==> src/rtl/time_counter.sv <==
`default_nettype none
// ============================================================================
// Module      : time_counter
// Description : Time-of-day counter; prescales clk to a one-second tick and
//               advances a cascaded hour:minute:second count with set mode.
// Revision    : 1.0 - initial release
// ============================================================================
module time_counter #(
    parameter int CLK_DIV = 4,
    parameter int HOUR    = 5,
    parameter int MINUTE  = 3,
    parameter int SECOND  = 21
) (
    input  logic       clk,
    input  logic       rst_n,
    input  logic       run,
    input  logic       set_mode,
    input  logic [2:0] signal_increase,
    input  logic [2:0] signal_decrease,
    output logic [7:0] cur_second,
    output logic [7:0] cur_minute,
    output logic [7:0] cur_hour,
    output logic       sec_tick,
    output logic       day_wrap
);

    localparam int               DIV_W      = (CLK_DIV > 1) ? $clog2(CLK_DIV) : 1;
    localparam logic [DIV_W-1:0] c_DIV_MAX  = DIV_W'(CLK_DIV - 1);
    localparam logic [DIV_W-1:0] c_DIV_ONE  = DIV_W'(1);
    localparam logic [7:0]       c_SEC_MAX  = 8'(SECOND - 1);
    localparam logic [7:0]       c_MIN_MAX  = 8'(MINUTE - 1);
    localparam logic [7:0]       c_HOUR_MAX = 8'(HOUR - 1);

    logic [DIV_W-1:0] r_div_cnt;
    logic             w_enable;
    logic             w_tick;
    logic             w_sec_wrap;
    logic             w_min_wrap;
    logic             w_hour_wrap;
    logic             w_day_wrap;
    logic [7:0]       w_sec_nxt;
    logic [7:0]       w_min_nxt;
    logic [7:0]       w_hour_nxt;

    function automatic logic [7:0] f_inc(input logic [7:0] v, input logic [7:0] max);
        return (v == max) ? 8'd0 : v + 8'd1;
    endfunction

    function automatic logic [7:0] f_dec(input logic [7:0] v, input logic [7:0] max);
        return (v == 8'd0) ? max : v - 8'd1;
    endfunction

    assign w_enable    = run & ~set_mode;
    assign w_tick      = w_enable && (r_div_cnt == c_DIV_MAX);
    assign w_sec_wrap  = (cur_second == c_SEC_MAX);
    assign w_min_wrap  = (cur_minute == c_MIN_MAX);
    assign w_hour_wrap = (cur_hour == c_HOUR_MAX);
    assign w_day_wrap  = w_tick & w_sec_wrap & w_min_wrap & w_hour_wrap;

    // Set-mode adjustments are per-field with no carry; increase beats decrease.
    always_comb begin
        w_sec_nxt  = cur_second;
        w_min_nxt  = cur_minute;
        w_hour_nxt = cur_hour;
        if (set_mode) begin
            if (|signal_increase) begin
                if (signal_increase[0]) w_sec_nxt  = f_inc(cur_second, c_SEC_MAX);
                if (signal_increase[1]) w_min_nxt  = f_inc(cur_minute, c_MIN_MAX);
                if (signal_increase[2]) w_hour_nxt = f_inc(cur_hour,   c_HOUR_MAX);
            end else begin
                if (signal_decrease[0]) w_sec_nxt  = f_dec(cur_second, c_SEC_MAX);
                if (signal_decrease[1]) w_min_nxt  = f_dec(cur_minute, c_MIN_MAX);
                if (signal_decrease[2]) w_hour_nxt = f_dec(cur_hour,   c_HOUR_MAX);
            end
        end else if (w_tick) begin
            w_sec_nxt = f_inc(cur_second, c_SEC_MAX);
            if (w_sec_wrap) begin
                w_min_nxt = f_inc(cur_minute, c_MIN_MAX);
                if (w_min_wrap) begin
                    w_hour_nxt = f_inc(cur_hour, c_HOUR_MAX);
                end
            end
        end
    end

    always_ff @(posedge clk) begin
        if (!rst_n) begin
            r_div_cnt  <= '0;
            cur_second <= 8'd0;
            cur_minute <= 8'd0;
            cur_hour   <= 8'd0;
            sec_tick   <= 1'b0;
            day_wrap   <= 1'b0;
        end else begin
            // Set mode parks the prescaler so the first tick after exit is a full period away.
            if (set_mode) begin
                r_div_cnt <= '0;
            end else if (run) begin
                r_div_cnt <= w_tick ? '0 : r_div_cnt + c_DIV_ONE;
            end
            cur_second <= w_sec_nxt;
            cur_minute <= w_min_nxt;
            cur_hour   <= w_hour_nxt;
            sec_tick   <= w_tick;
            day_wrap   <= w_day_wrap;
        end
    end

endmodule
`default_nettype wire

==> config.mk <==
export PLATFORM = asap7
export DESIGN_NAME = time_counter
export DESIGN_NICKNAME = d
export VERILOG_FILES = /design/src/rtl/time_counter.sv
export SDC_FILE = /design/constraint.sdc
export NUM_CORES = 1
export LEC_CHECK = 0
export ABC_CLOCK_PERIOD_IN_PS = 295
export BUFFER_PORTS_ARGS = -buffer_cell BUFx4_ASAP7_75t_R
export CAP_MARGIN = 20
export CORE_MARGIN = 2
export CORE_UTILIZATION = 30
export CORNER = TC
export CTS_CLUSTER_DIAMETER = 15
export DETAILED_ROUTE_END_ITERATION = 10
export PLACE_DENSITY_LB_ADDON = 0.2
export SYNTH_ARGS = -nofsm -noshare
export SYNTH_HDL_FRONTEND = slang
export SYNTH_SLANG_ARGS = --single-unit
==> constraint.sdc <==
# times in ps, capacitances in fF
create_clock -name clk -period 295 [get_ports clk]
set_clock_uncertainty 15 [all_clocks]
set_input_delay 0 -clock clk [delete_from_list [all_inputs] [get_ports clk]]
set_output_delay 0 -clock clk [all_outputs]
set_load 2 [all_outputs]
==> results of run 1 <==
## synthesized netlist by cell type (all sizes together)
cell type and number:
AO32 11, OA21 22, DFFHQN 28, AND3 20
OA211 9, OAI21 5, XNOR2 5, INV 38
OR2 4, AO211 1, AND5 11, AO221 3
OR3 12, AOI22 1, AOI21 6, OR4 11
BUF 24, XOR2 1, AND2 13, AO21 15
OR5 1, NAND2 13, AND4 16, AOI211 5
AOI221 3, NOR2 15, AO22 2
## per-stage QoR
stage                     utilization  total power [mW]
final                           0.387             0.262
after global routing            0.387             0.271
after CTS                       0.384             0.262
after detailed placement        0.373             0.213
after global placement          0.373             0.214
after floorplan                     -             0.193
## worst max-delay path by stage
stage / end / depth (start not counted) / start
floorplan: cur_hour[0]$_SDFFE_PN0P_ / 6 / cur_minute[5]$_SDFFE_PN0P_
global placement: cur_minute[0]$_SDFFE_PN0P_ / 5 / cur_second[0]$_SDFFE_PN0P_
detailed placement: cur_minute[0]$_SDFFE_PN0P_ / 5 / cur_second[0]$_SDFFE_PN0P_
CTS: cur_hour[2]$_SDFFE_PN0P_ / 6 / cur_second[0]$_SDFFE_PN0P_
global route: cur_hour[2]$_SDFFE_PN0P_ / 6 / cur_second[0]$_SDFFE_PN0P_
finish: cur_hour[2]$_SDFFE_PN0P_ / 6 / cur_second[0]$_SDFFE_PN0P_
## what timing repair did
| action | CTS | global route |
|---|---|---|
| endpoints found under the hold margin | 27 | 0 |
| pin swaps | 0 | 2 |
| gates resized for setup | 1 | 0 |
| setup endpoints to repair | 1 | 4 |
| setup buffers | 0 | 3 |
| hold buffers | 13 | 0 |
## cell type report
class	instances	area (um^2)
repair buffers	85	7.87
flip-flops and latches	28	8.16
clock buffers	3	0.219
multi-input cells	205	21.6
fillers	546	66.2
inverters	38	1.68
well taps	76	2.22
clock inverters	1	0.0729
## where the power goes
group | internal [mW] | total, mW | switching (mW)
clock network | 0.0122 | 0.0494 | 0.0372
logic | 0.0458 | 0.0912 | 0.0454
registers | 0.117 | 0.121 | 0.00440
total | 0.175 | 0.262 | 0.0870
## worst max-delay path: cells and delay by family (launching register included)
kind                   cells  cell delay, ps
AND/OR/NAND/NOR            2              84
flip-flops                 1              68
AO/OA/AOI/OAI              3              75
buffers and inverters      1              30
## state kept, by name, indices dropped and copies added, names as in the netlist
register	count
cur_second	8
day_wrap	1
sec_tick	1
r_div_cnt	2
cur_hour	8
cur_minute	8
## logic make-up (layout without fill, tap and decap cells)
family                    count (synthesis)  in the layout
xor gates and xnor gates                  6              6
AOI/OAI and AO/OA                        83             83
DFF                                      28             28
and+or+nand+nor                         116            116
buffers and inverters                    62            127
## layer usage
metal	vias up	GRT usage	routed length, um
M6	0	0	0
M2	1652	0.113	356
M5	0	0.00833	15
M4	19	0.0159	80
M1	1209	-	-
M7	-	0	0
M3	173	0.0919	407
==> results.cfg, run 1 <==
[setup_path]
r2r_end = cur_hour[2]$_SDFFE_PN0P_
cp_slowest_cell = DFFHQNx1
start_kind = register
crit_type = reg -> reg
arrival_ps = 314
cp_max_fo = 10
endpoint_kind = register
slowest_delay_ps = 68
crit_chain = AND4x1 -> AND5x1 -> AO32x2 -> BUFx3 -> OAI21x1 -> AOI21x1
r2r_slack_ps = 7
r2r_start = cur_second[0]$_SDFFE_PN0P_
ff2ff_path_depth = 6
worstPathRequired_ps = 321

[timing]
rsz0062_at_grt = true
finalSetupViolCount = 0
tns_ps = 0
hold_violations = 0
slew_violations = 0
worst_slack_ps = 7.09
layout_min_cycle_time_ps = 288
fmax_mhz = 3470
fin_crit_sh = 0.976
relSlewSlack = 0.644
worst_hold_slack_ps = 6.60
worst_slew_pin_slew_ps = 114

[global_routing]
grt_pass1_vias = 2676
gr-total-overflow = 0
track_usage = 0.0473
grt_pass1_wl_um = 1320
grt_max_degree = 18

[clocking]
numCtsBuffers = 3
clkTransAtPathRegs_ps = 54
clock_latency_ps = 56
cts.root.buffer_cell = BUFx2
cts_max_level = 1
cts_buffer_depth = 2
cts_tree = built
cts.sinks = 28

[worst_hold_path]
hp-start = signal_increase[0]
hold_path_end = cur_second[7]$_SDFFE_PN0P_
min_path_cells = 5
hold_class = in -> reg

[logic_synthesis]
syn_area_um2 = 33.6
syn_nets = 305
synth_xor_xnor_area_share = 0.0286
synthAdderAreaFrac = 0
synth_top_area_frac = 0.243
synth_area_leaders = DFFHQNx1 24%, OA21x2 6.7%, AND3x1 5.2%
yosysUniqueCellTypes = 32
synthCells = 295
yosys_register_bits = 28
synth_comb_area_leader = simple AND/OR/NAND/NOR gates
yosysWarnings = 1
syn_area_per_cell_um2 = 0.114
synth_compound_area_frac = 0.290
ys_seq_area_frac = 0.243
synth_top_area_cell = DFFHQNx1
synth_simple_gate_area_frac = 0.324

[drt]
post_drt_wl_per_cell_um = 1.97
wirelength_um = 860
viasPerCell = 7.00
drt_iter0_markers = 85
drtPass1Iterations = 4
route.detailed.drc = 0
antenna_left = 0
vias = 3053

[finish]
finalNetCount = 371
drive_above_1_share = 0.411
design_area_um2 = 41.9
syn2layout_area_growth_pct = 24.5
stdcell_count = 436
final_cell_mix = 37 x INVx1, 35 x BUFx4, 35 x BUFx3
insertedDiodeCount = 0
final_common_cell = INVx1

[place]
preCtsSetupSlack_ps = 3.05
postPlaceCellArea_um2 = 40.3
placedCellCount = 416
dp.final_hpwl_um = 655
io_buffers = 35
gp_congestion = 0.531

[pwr]
p_leak_nw = 42.6
power_density_nw_per_um2 = 6260
ir_drop_mv = 1.84

[die]
io_pins = 36
design.core.area_um2 = 108
die_x_um = 14.6
die_area_um2 = 213
start_util = 0.311
rows = 38
die_h_um = 14.6

[run_status]
status = finished clean

[flow_run]
maxCapViolations = 0
(Power assumes the default switching activity.)
==> run 2: changes to the inputs <==
- ABC_CLOCK_PERIOD_IN_PS: 295 -> 340
- clock period: 295 -> 340 ps (I/O delays scaled with it)
==> run 2 against run 1 <==
Effect of this change:
- routed wire length decreased by 2.4%
- largest cell class unchanged
- register-to-register slack better by 24 ps
- clock-buffer cell count rose by 1
- highest routed layer unchanged
- utilization shrank 1.8 points
- via count decreased by 3.5%
==> results.cfg, run 2 (synthesized netlist as in run 1, its figures left out) <==
[drt]
viasPerCell = 7.12
route.detailed.drc = 0
drt_iter0_markers = 153
drtPass1Iterations = 4
post_drt_wl_per_cell_um = 2.03
vias = 2946
antenna_left = 0
wirelength_um = 839

[die]
start_util = 0.311
die_x_um = 14.6
rows = 38
die_area_um2 = 213
die_h_um = 14.6
io_pins = 36
design.core.area_um2 = 108

[setup_path]
crit_type = reg -> reg
cp_num_buf_inv = 0
arrival_ps = 338
endpoint_kind = register
cp_max_fo = 12
cp_top_family = simple AND/OR/NAND/NOR gates
cp_slowest_cell = DFFHQNx1
worstPathRequired_ps = 369
start_kind = register
crit_chain = AND4x1 -> AND5x1 -> AO32x2 -> AND4x1 -> OA21x2
slowest_delay_ps = 77
cpMostUsedCell = AND4x1

[timing]
layout_min_cycle_time_ps = 309
fin_crit_sh = 0.910
relSlewSlack = 0.553
finalSetupViolCount = 0
fmax_mhz = 3230
worst_slew_pin_slew_ps = 143
worst_slack_ps = 30.6
tns_ps = 0
slew_violations = 0
rsz0062_at_grt = false
hold_violations = 0

[finish]
insertedDiodeCount = 0
drive_above_1_share = 0.370
finalNetCount = 349
final_common_cell = INVx1
stdcell_count = 414
top_regs = cur_hour: 8 flops, cur_minute: 8 flops, cur_second: 8 flops
fillers = 553
syn2layout_area_growth_pct = 18.6
final_cell_mix = 37 x INVx1, 35 x BUFx4, 28 x DFFHQNx1

[flow_run]
maxCapViolations = 0

[pwr]
power_density_nw_per_um2 = 5630
p_seq_frac = 0.481
netSwitchingFraction = 0.327
pwr-share-comb = 0.315
internal_power_uw = 151
ir_drop_mv = 1.59
clockPowerShare = 0.204
p_leak_nw = 38.9
switchingPower_uw = 73.4

[place]
placedCellCount = 399
gp_congestion = 0.542
preCtsSetupSlack_ps = 38.8
io_buffers = 35
dp.final_hpwl_um = 631

[run_status]
status = finished clean

[worst_hold_path]
hold_class = in -> reg

[clocking]
cts_buffer_depth = 2
cts_max_level = 1
clock_latency_ps = 55
postCtsHoldBufs = 11
cts_tree = built
cts.sinks = 28
clkTransAtPathRegs_ps = 53
postCtsSetupBuffers = 0
numCtsBuffers = 3
cts.root.buffer_cell = BUFx2
cts-resized-gates = 0

[global_routing]
grt_pass1_vias = 2611
track_usage = 0.0465
gr-total-overflow = 0
grt_max_degree = 20
grt_pass1_wl_um = 1300
## run 2: changes by cell type in the layout (fill, tap and decap cells not counted), sizes merged
cell | previous run | this run
BUF | 88 | 67
INV | 39 | 38
## run 2: layout make-up
| class | instances | area (um^2) | share of cell area |
|---|---|---|---|
| Multi-Input combinational cell | 205 | 21.6 | 0.542 |
| Timing Repair Buffer | 63 | 5.86 | 0.147 |
| Sequential cell | 28 | 8.16 | 0.205 |
| Inverter | 38 | 1.68 | 0.0420 |
| Tap cell | 76 | 2.22 | 0.0556 |
| Clock buffer | 4 | 0.335 | 0.00841 |
## run 2: per-stage QoR
step	hold WS [ps]	area [um^2]	utilization	power, mW
after global placement	20.2	38.7	0.359	0.181
after CTS	1.17	39.9	0.369	0.227
final	2.30	39.9	0.369	0.225
after floorplan	-10.8	33.6	-	0.168
after global routing	2.90	39.9	0.369	0.233
after detailed placement	20.3	38.7	0.359	0.181
## run 2: worst min-delay path, stage by stage
cell and delay (ps):
BUFx4 23, AO221x1 31, AND3x1 20, AO32x1 18
## run 2: final timing paths
path / startpoint / to / slack, ps / depth (start not counted)
hold reg to reg: cur_minute[5]$_SDFFE_PN0P_ / cur_minute[5]$_SDFFE_PN0P_ / 64 / 2
setup / recovery: cur_second[7]$_SDFFE_PN0P_ / cur_hour[0]$_SDFFE_PN0P_ / 31 / 5
setup reg to reg: cur_second[7]$_SDFFE_PN0P_ / cur_hour[0]$_SDFFE_PN0P_ / 31 / 5
hold / removal: signal_decrease[0] / cur_second[1]$_SDFFE_PN0P_ / 2 / 4
## run 2: routing by layer
metal / up-vias / share of wire / track usage / routed length, um
M7: - / 0 / 0 / 0
M6: 0 / 0 / 0 / 0
M5: 0 / 0.023 / 0.00890 / 19
M4: 18 / 0.10 / 0.0165 / 84
M3: 147 / 0.47 / 0.0904 / 391
M2: 1616 / 0.41 / 0.110 / 344
M1: 1165 / - / - / -
## run 2: power groups by stage
stage	logic, mW	registers, mW	clock network (mW)
2_1_floorplan	0.0597	0.108	0
3_3_place_gp	0.0690	0.113	0
3_5_place_dp	0.0690	0.112	0
4_1_cts	0.0712	0.108	0.0475
5_1_grt	0.0745	0.109	0.0499
6_report	0.0707	0.108	0.0459
==> run 3: changes to the inputs <==
- ABC_CLOCK_PERIOD_IN_PS: 340 -> 360
- clock period: 340 -> 360 ps (I/O delays scaled with it)
==> run 3 against run 2 <==
Effect of this change:
- non-clock buffer count down 7
- clock-buffer cell count fell by 1
- utilization down 0.62 points
- register-to-register slack better by 19 ps
- die area unchanged
- hold slack improved by 5.2 ps
- sequential power is 5% lower
- via count down 1.0%
- critical path type unchanged
- critical endpoint is now cur_minute[7]$_SDFFE_PN0P_
- largest cell class unchanged
==> results.cfg, run 3 (synthesized netlist as in run 1, its figures left out) <==
[pwr]
ir_drop_mv = 1.40
internal_power_uw = 138
netSwitchingFraction = 0.334
p_seq_frac = 0.498
clockPowerShare = 0.193
switchingPower_uw = 69.4
p_leak_nw = 37.5
power_density_nw_per_um2 = 5290
pwr-share-comb = 0.309

[die]
rows = 38
io_pins = 36
die_area_um2 = 213
design.core.area_um2 = 108
die_x_um = 14.6
start_util = 0.311
die_h_um = 14.6

[finish]
finalNetCount = 342
multi_input_area_um2 = 21.6
final_common_cell = INVx1
final_cell_mix = 37 x INVx1, 35 x BUFx4, 28 x DFFHQNx1
design_area_um2 = 39.2
insertedDiodeCount = 0
final-seq-area_um2 = 8.16
fillers = 556
syn2layout_area_growth_pct = 16.6
drive_above_1_share = 0.356
top_regs = cur_hour: 8 flops, cur_minute: 8 flops, cur_second: 8 flops

[setup_path]
arrival_ps = 335
cp-startpoint = cur_minute[2]$_SDFFE_PN0P_
crit_cells = 5
r2r_start = cur_minute[2]$_SDFFE_PN0P_
cp_top_family = simple AND/OR/NAND/NOR gates
start_kind = register
slowest_delay_ps = 89
crit_type = reg -> reg
endpoint = cur_minute[7]$_SDFFE_PN0P_
r2r_end = cur_minute[7]$_SDFFE_PN0P_
cp_max_fo = 10
worstPathRequired_ps = 385
cp_slowest_cell = DFFHQNx1
ff2ff_path_depth = 5
r2r_slack_ps = 50
cpMostUsedCell = OR3x1
crit_chain = OR4x1 -> OR3x1 -> OR3x1 -> NAND2x1 -> AND5x1
cp_num_buf_inv = 0
endpoint_kind = register

[clocking]
clock_latency_ps = 56
numCtsBuffers = 3
cts.root.buffer_cell = BUFx2
cts_max_level = 1
cts_buffer_depth = 2
cts-resized-gates = 0
cts_tree = built
clkTransAtPathRegs_ps = 53
cts.sinks = 28

[drt]
post_drt_wl_per_cell_um = 2.02
dr_wl_m3_um = 388
wl_m4_um = 91
drtPass1Iterations = 3
highest_layer = M5
drt_iter0_markers = 96
wirelength_um = 822
antenna_left = 0
vias = 2916
viasPerCell = 7.16
wl_m2_um = 323
route.detailed.drc = 0

[timing]
slew_violations = 0
hold_violations = 0
tns_ps = 0
relSlewSlack = 0.533
finalSetupViolCount = 0
worst_slack_ps = 50.0
fmax_mhz = 3230
rsz0062_at_grt = false
layout_min_cycle_time_ps = 310
worst_slew_pin_slew_ps = 149
fin_crit_sh = 0.861

[place]
postPlaceCellArea_um2 = 38.0
dp.final_hpwl_um = 607
preCtsSetupSlack_ps = 55.0
io_buffers = 35
gp_congestion = 0.544

[global_routing]
grt_max_degree = 20
track_usage = 0.0456
grt_pass1_wl_um = 1280
grt_pass1_vias = 2582
gr-total-overflow = 0

[flow_run]
maxCapViolations = 0

[worst_hold_path]
hold_class = in -> reg
min_path_cells = 5

[run_status]
status = finished clean
-- run 3: cell count changes in the layout (fill, tap and decap cells not counted), sizes merged --
| cell | previous run | this run |
|---|---|---|
| BUF | 67 | 59 |
| INV | 38 | 39 |
-- run 3: metrics by stage --
step | instances | total power, mW | utilization | hold WS (ps)
2_1_floorplan | 295 | 0.158 | - | -10.8
3_3_place_gp | 391 | 0.170 | 0.352 | 21.4
3_5_place_dp | 391 | 0.170 | 0.352 | 21.4
4_1_cts | 407 | 0.209 | 0.363 | 6.48
5_1_grt | 407 | 0.215 | 0.363 | 5.81
6_report | 407 | 0.208 | 0.363 | 7.48
-- run 3: final cells by class --
class	count	area share
multi-input combinational	205	0.552
clock buffer	3	0.00558
clock inverter	1	0.00186
tap	76	0.0565
sequential	28	0.208
timing repair buffer	56	0.134
inverter	38	0.0428
-- run 3: worst register-to-register path, stage delays in order (launching register included) --
cell and delay [ps]:
DFFHQNx1 89, OR4x1 58, OR3x1 40, OR3x1 37
NAND2x1 13, AND5x1 42
-- run 3: routing by layer --
layer  vias to the layer above  track usage
M7                           -            0
M6                           0            0
M5                           0      0.00890
M4                          23       0.0194
M3                         165       0.0874
M2                        1577        0.106
M1                        1151            -
-- run 3: worst min path at each step --
stage / from / to / slack, ps
after CTS: signal_increase[1] / cur_minute[3]$_SDFFE_PN0P_ / 6
after detailed placement: run / sec_tick$_SDFF_PN0_ / 21
after global placement: run / sec_tick$_SDFF_PN0_ / 21
final: rst_n / cur_hour[4]$_SDFFE_PN0P_ / 7
after floorplan: run / sec_tick$_SDFF_PN0_ / -11
after global routing: rst_n / cur_hour[4]$_SDFFE_PN0P_ / 6
-- run 3: repair_timing --
action | 4_1_cts | 5_1_grt
hold buffers | 12 | 0
endpoints found under the hold margin | 27 | 0
setup buffers | 0 | 0
-- run 3: power groups by stage --
stage	Combinational, mW	Clock, mW	Sequential (mW)
2_1_floorplan	0.0564	0	0.102
3_3_place_gp	0.0624	0	0.108
3_5_place_dp	0.0621	0	0.108
4_1_cts	0.0645	0.0413	0.103
5_1_grt	0.0674	0.0438	0.104
6_report	0.0641	0.0400	0.103
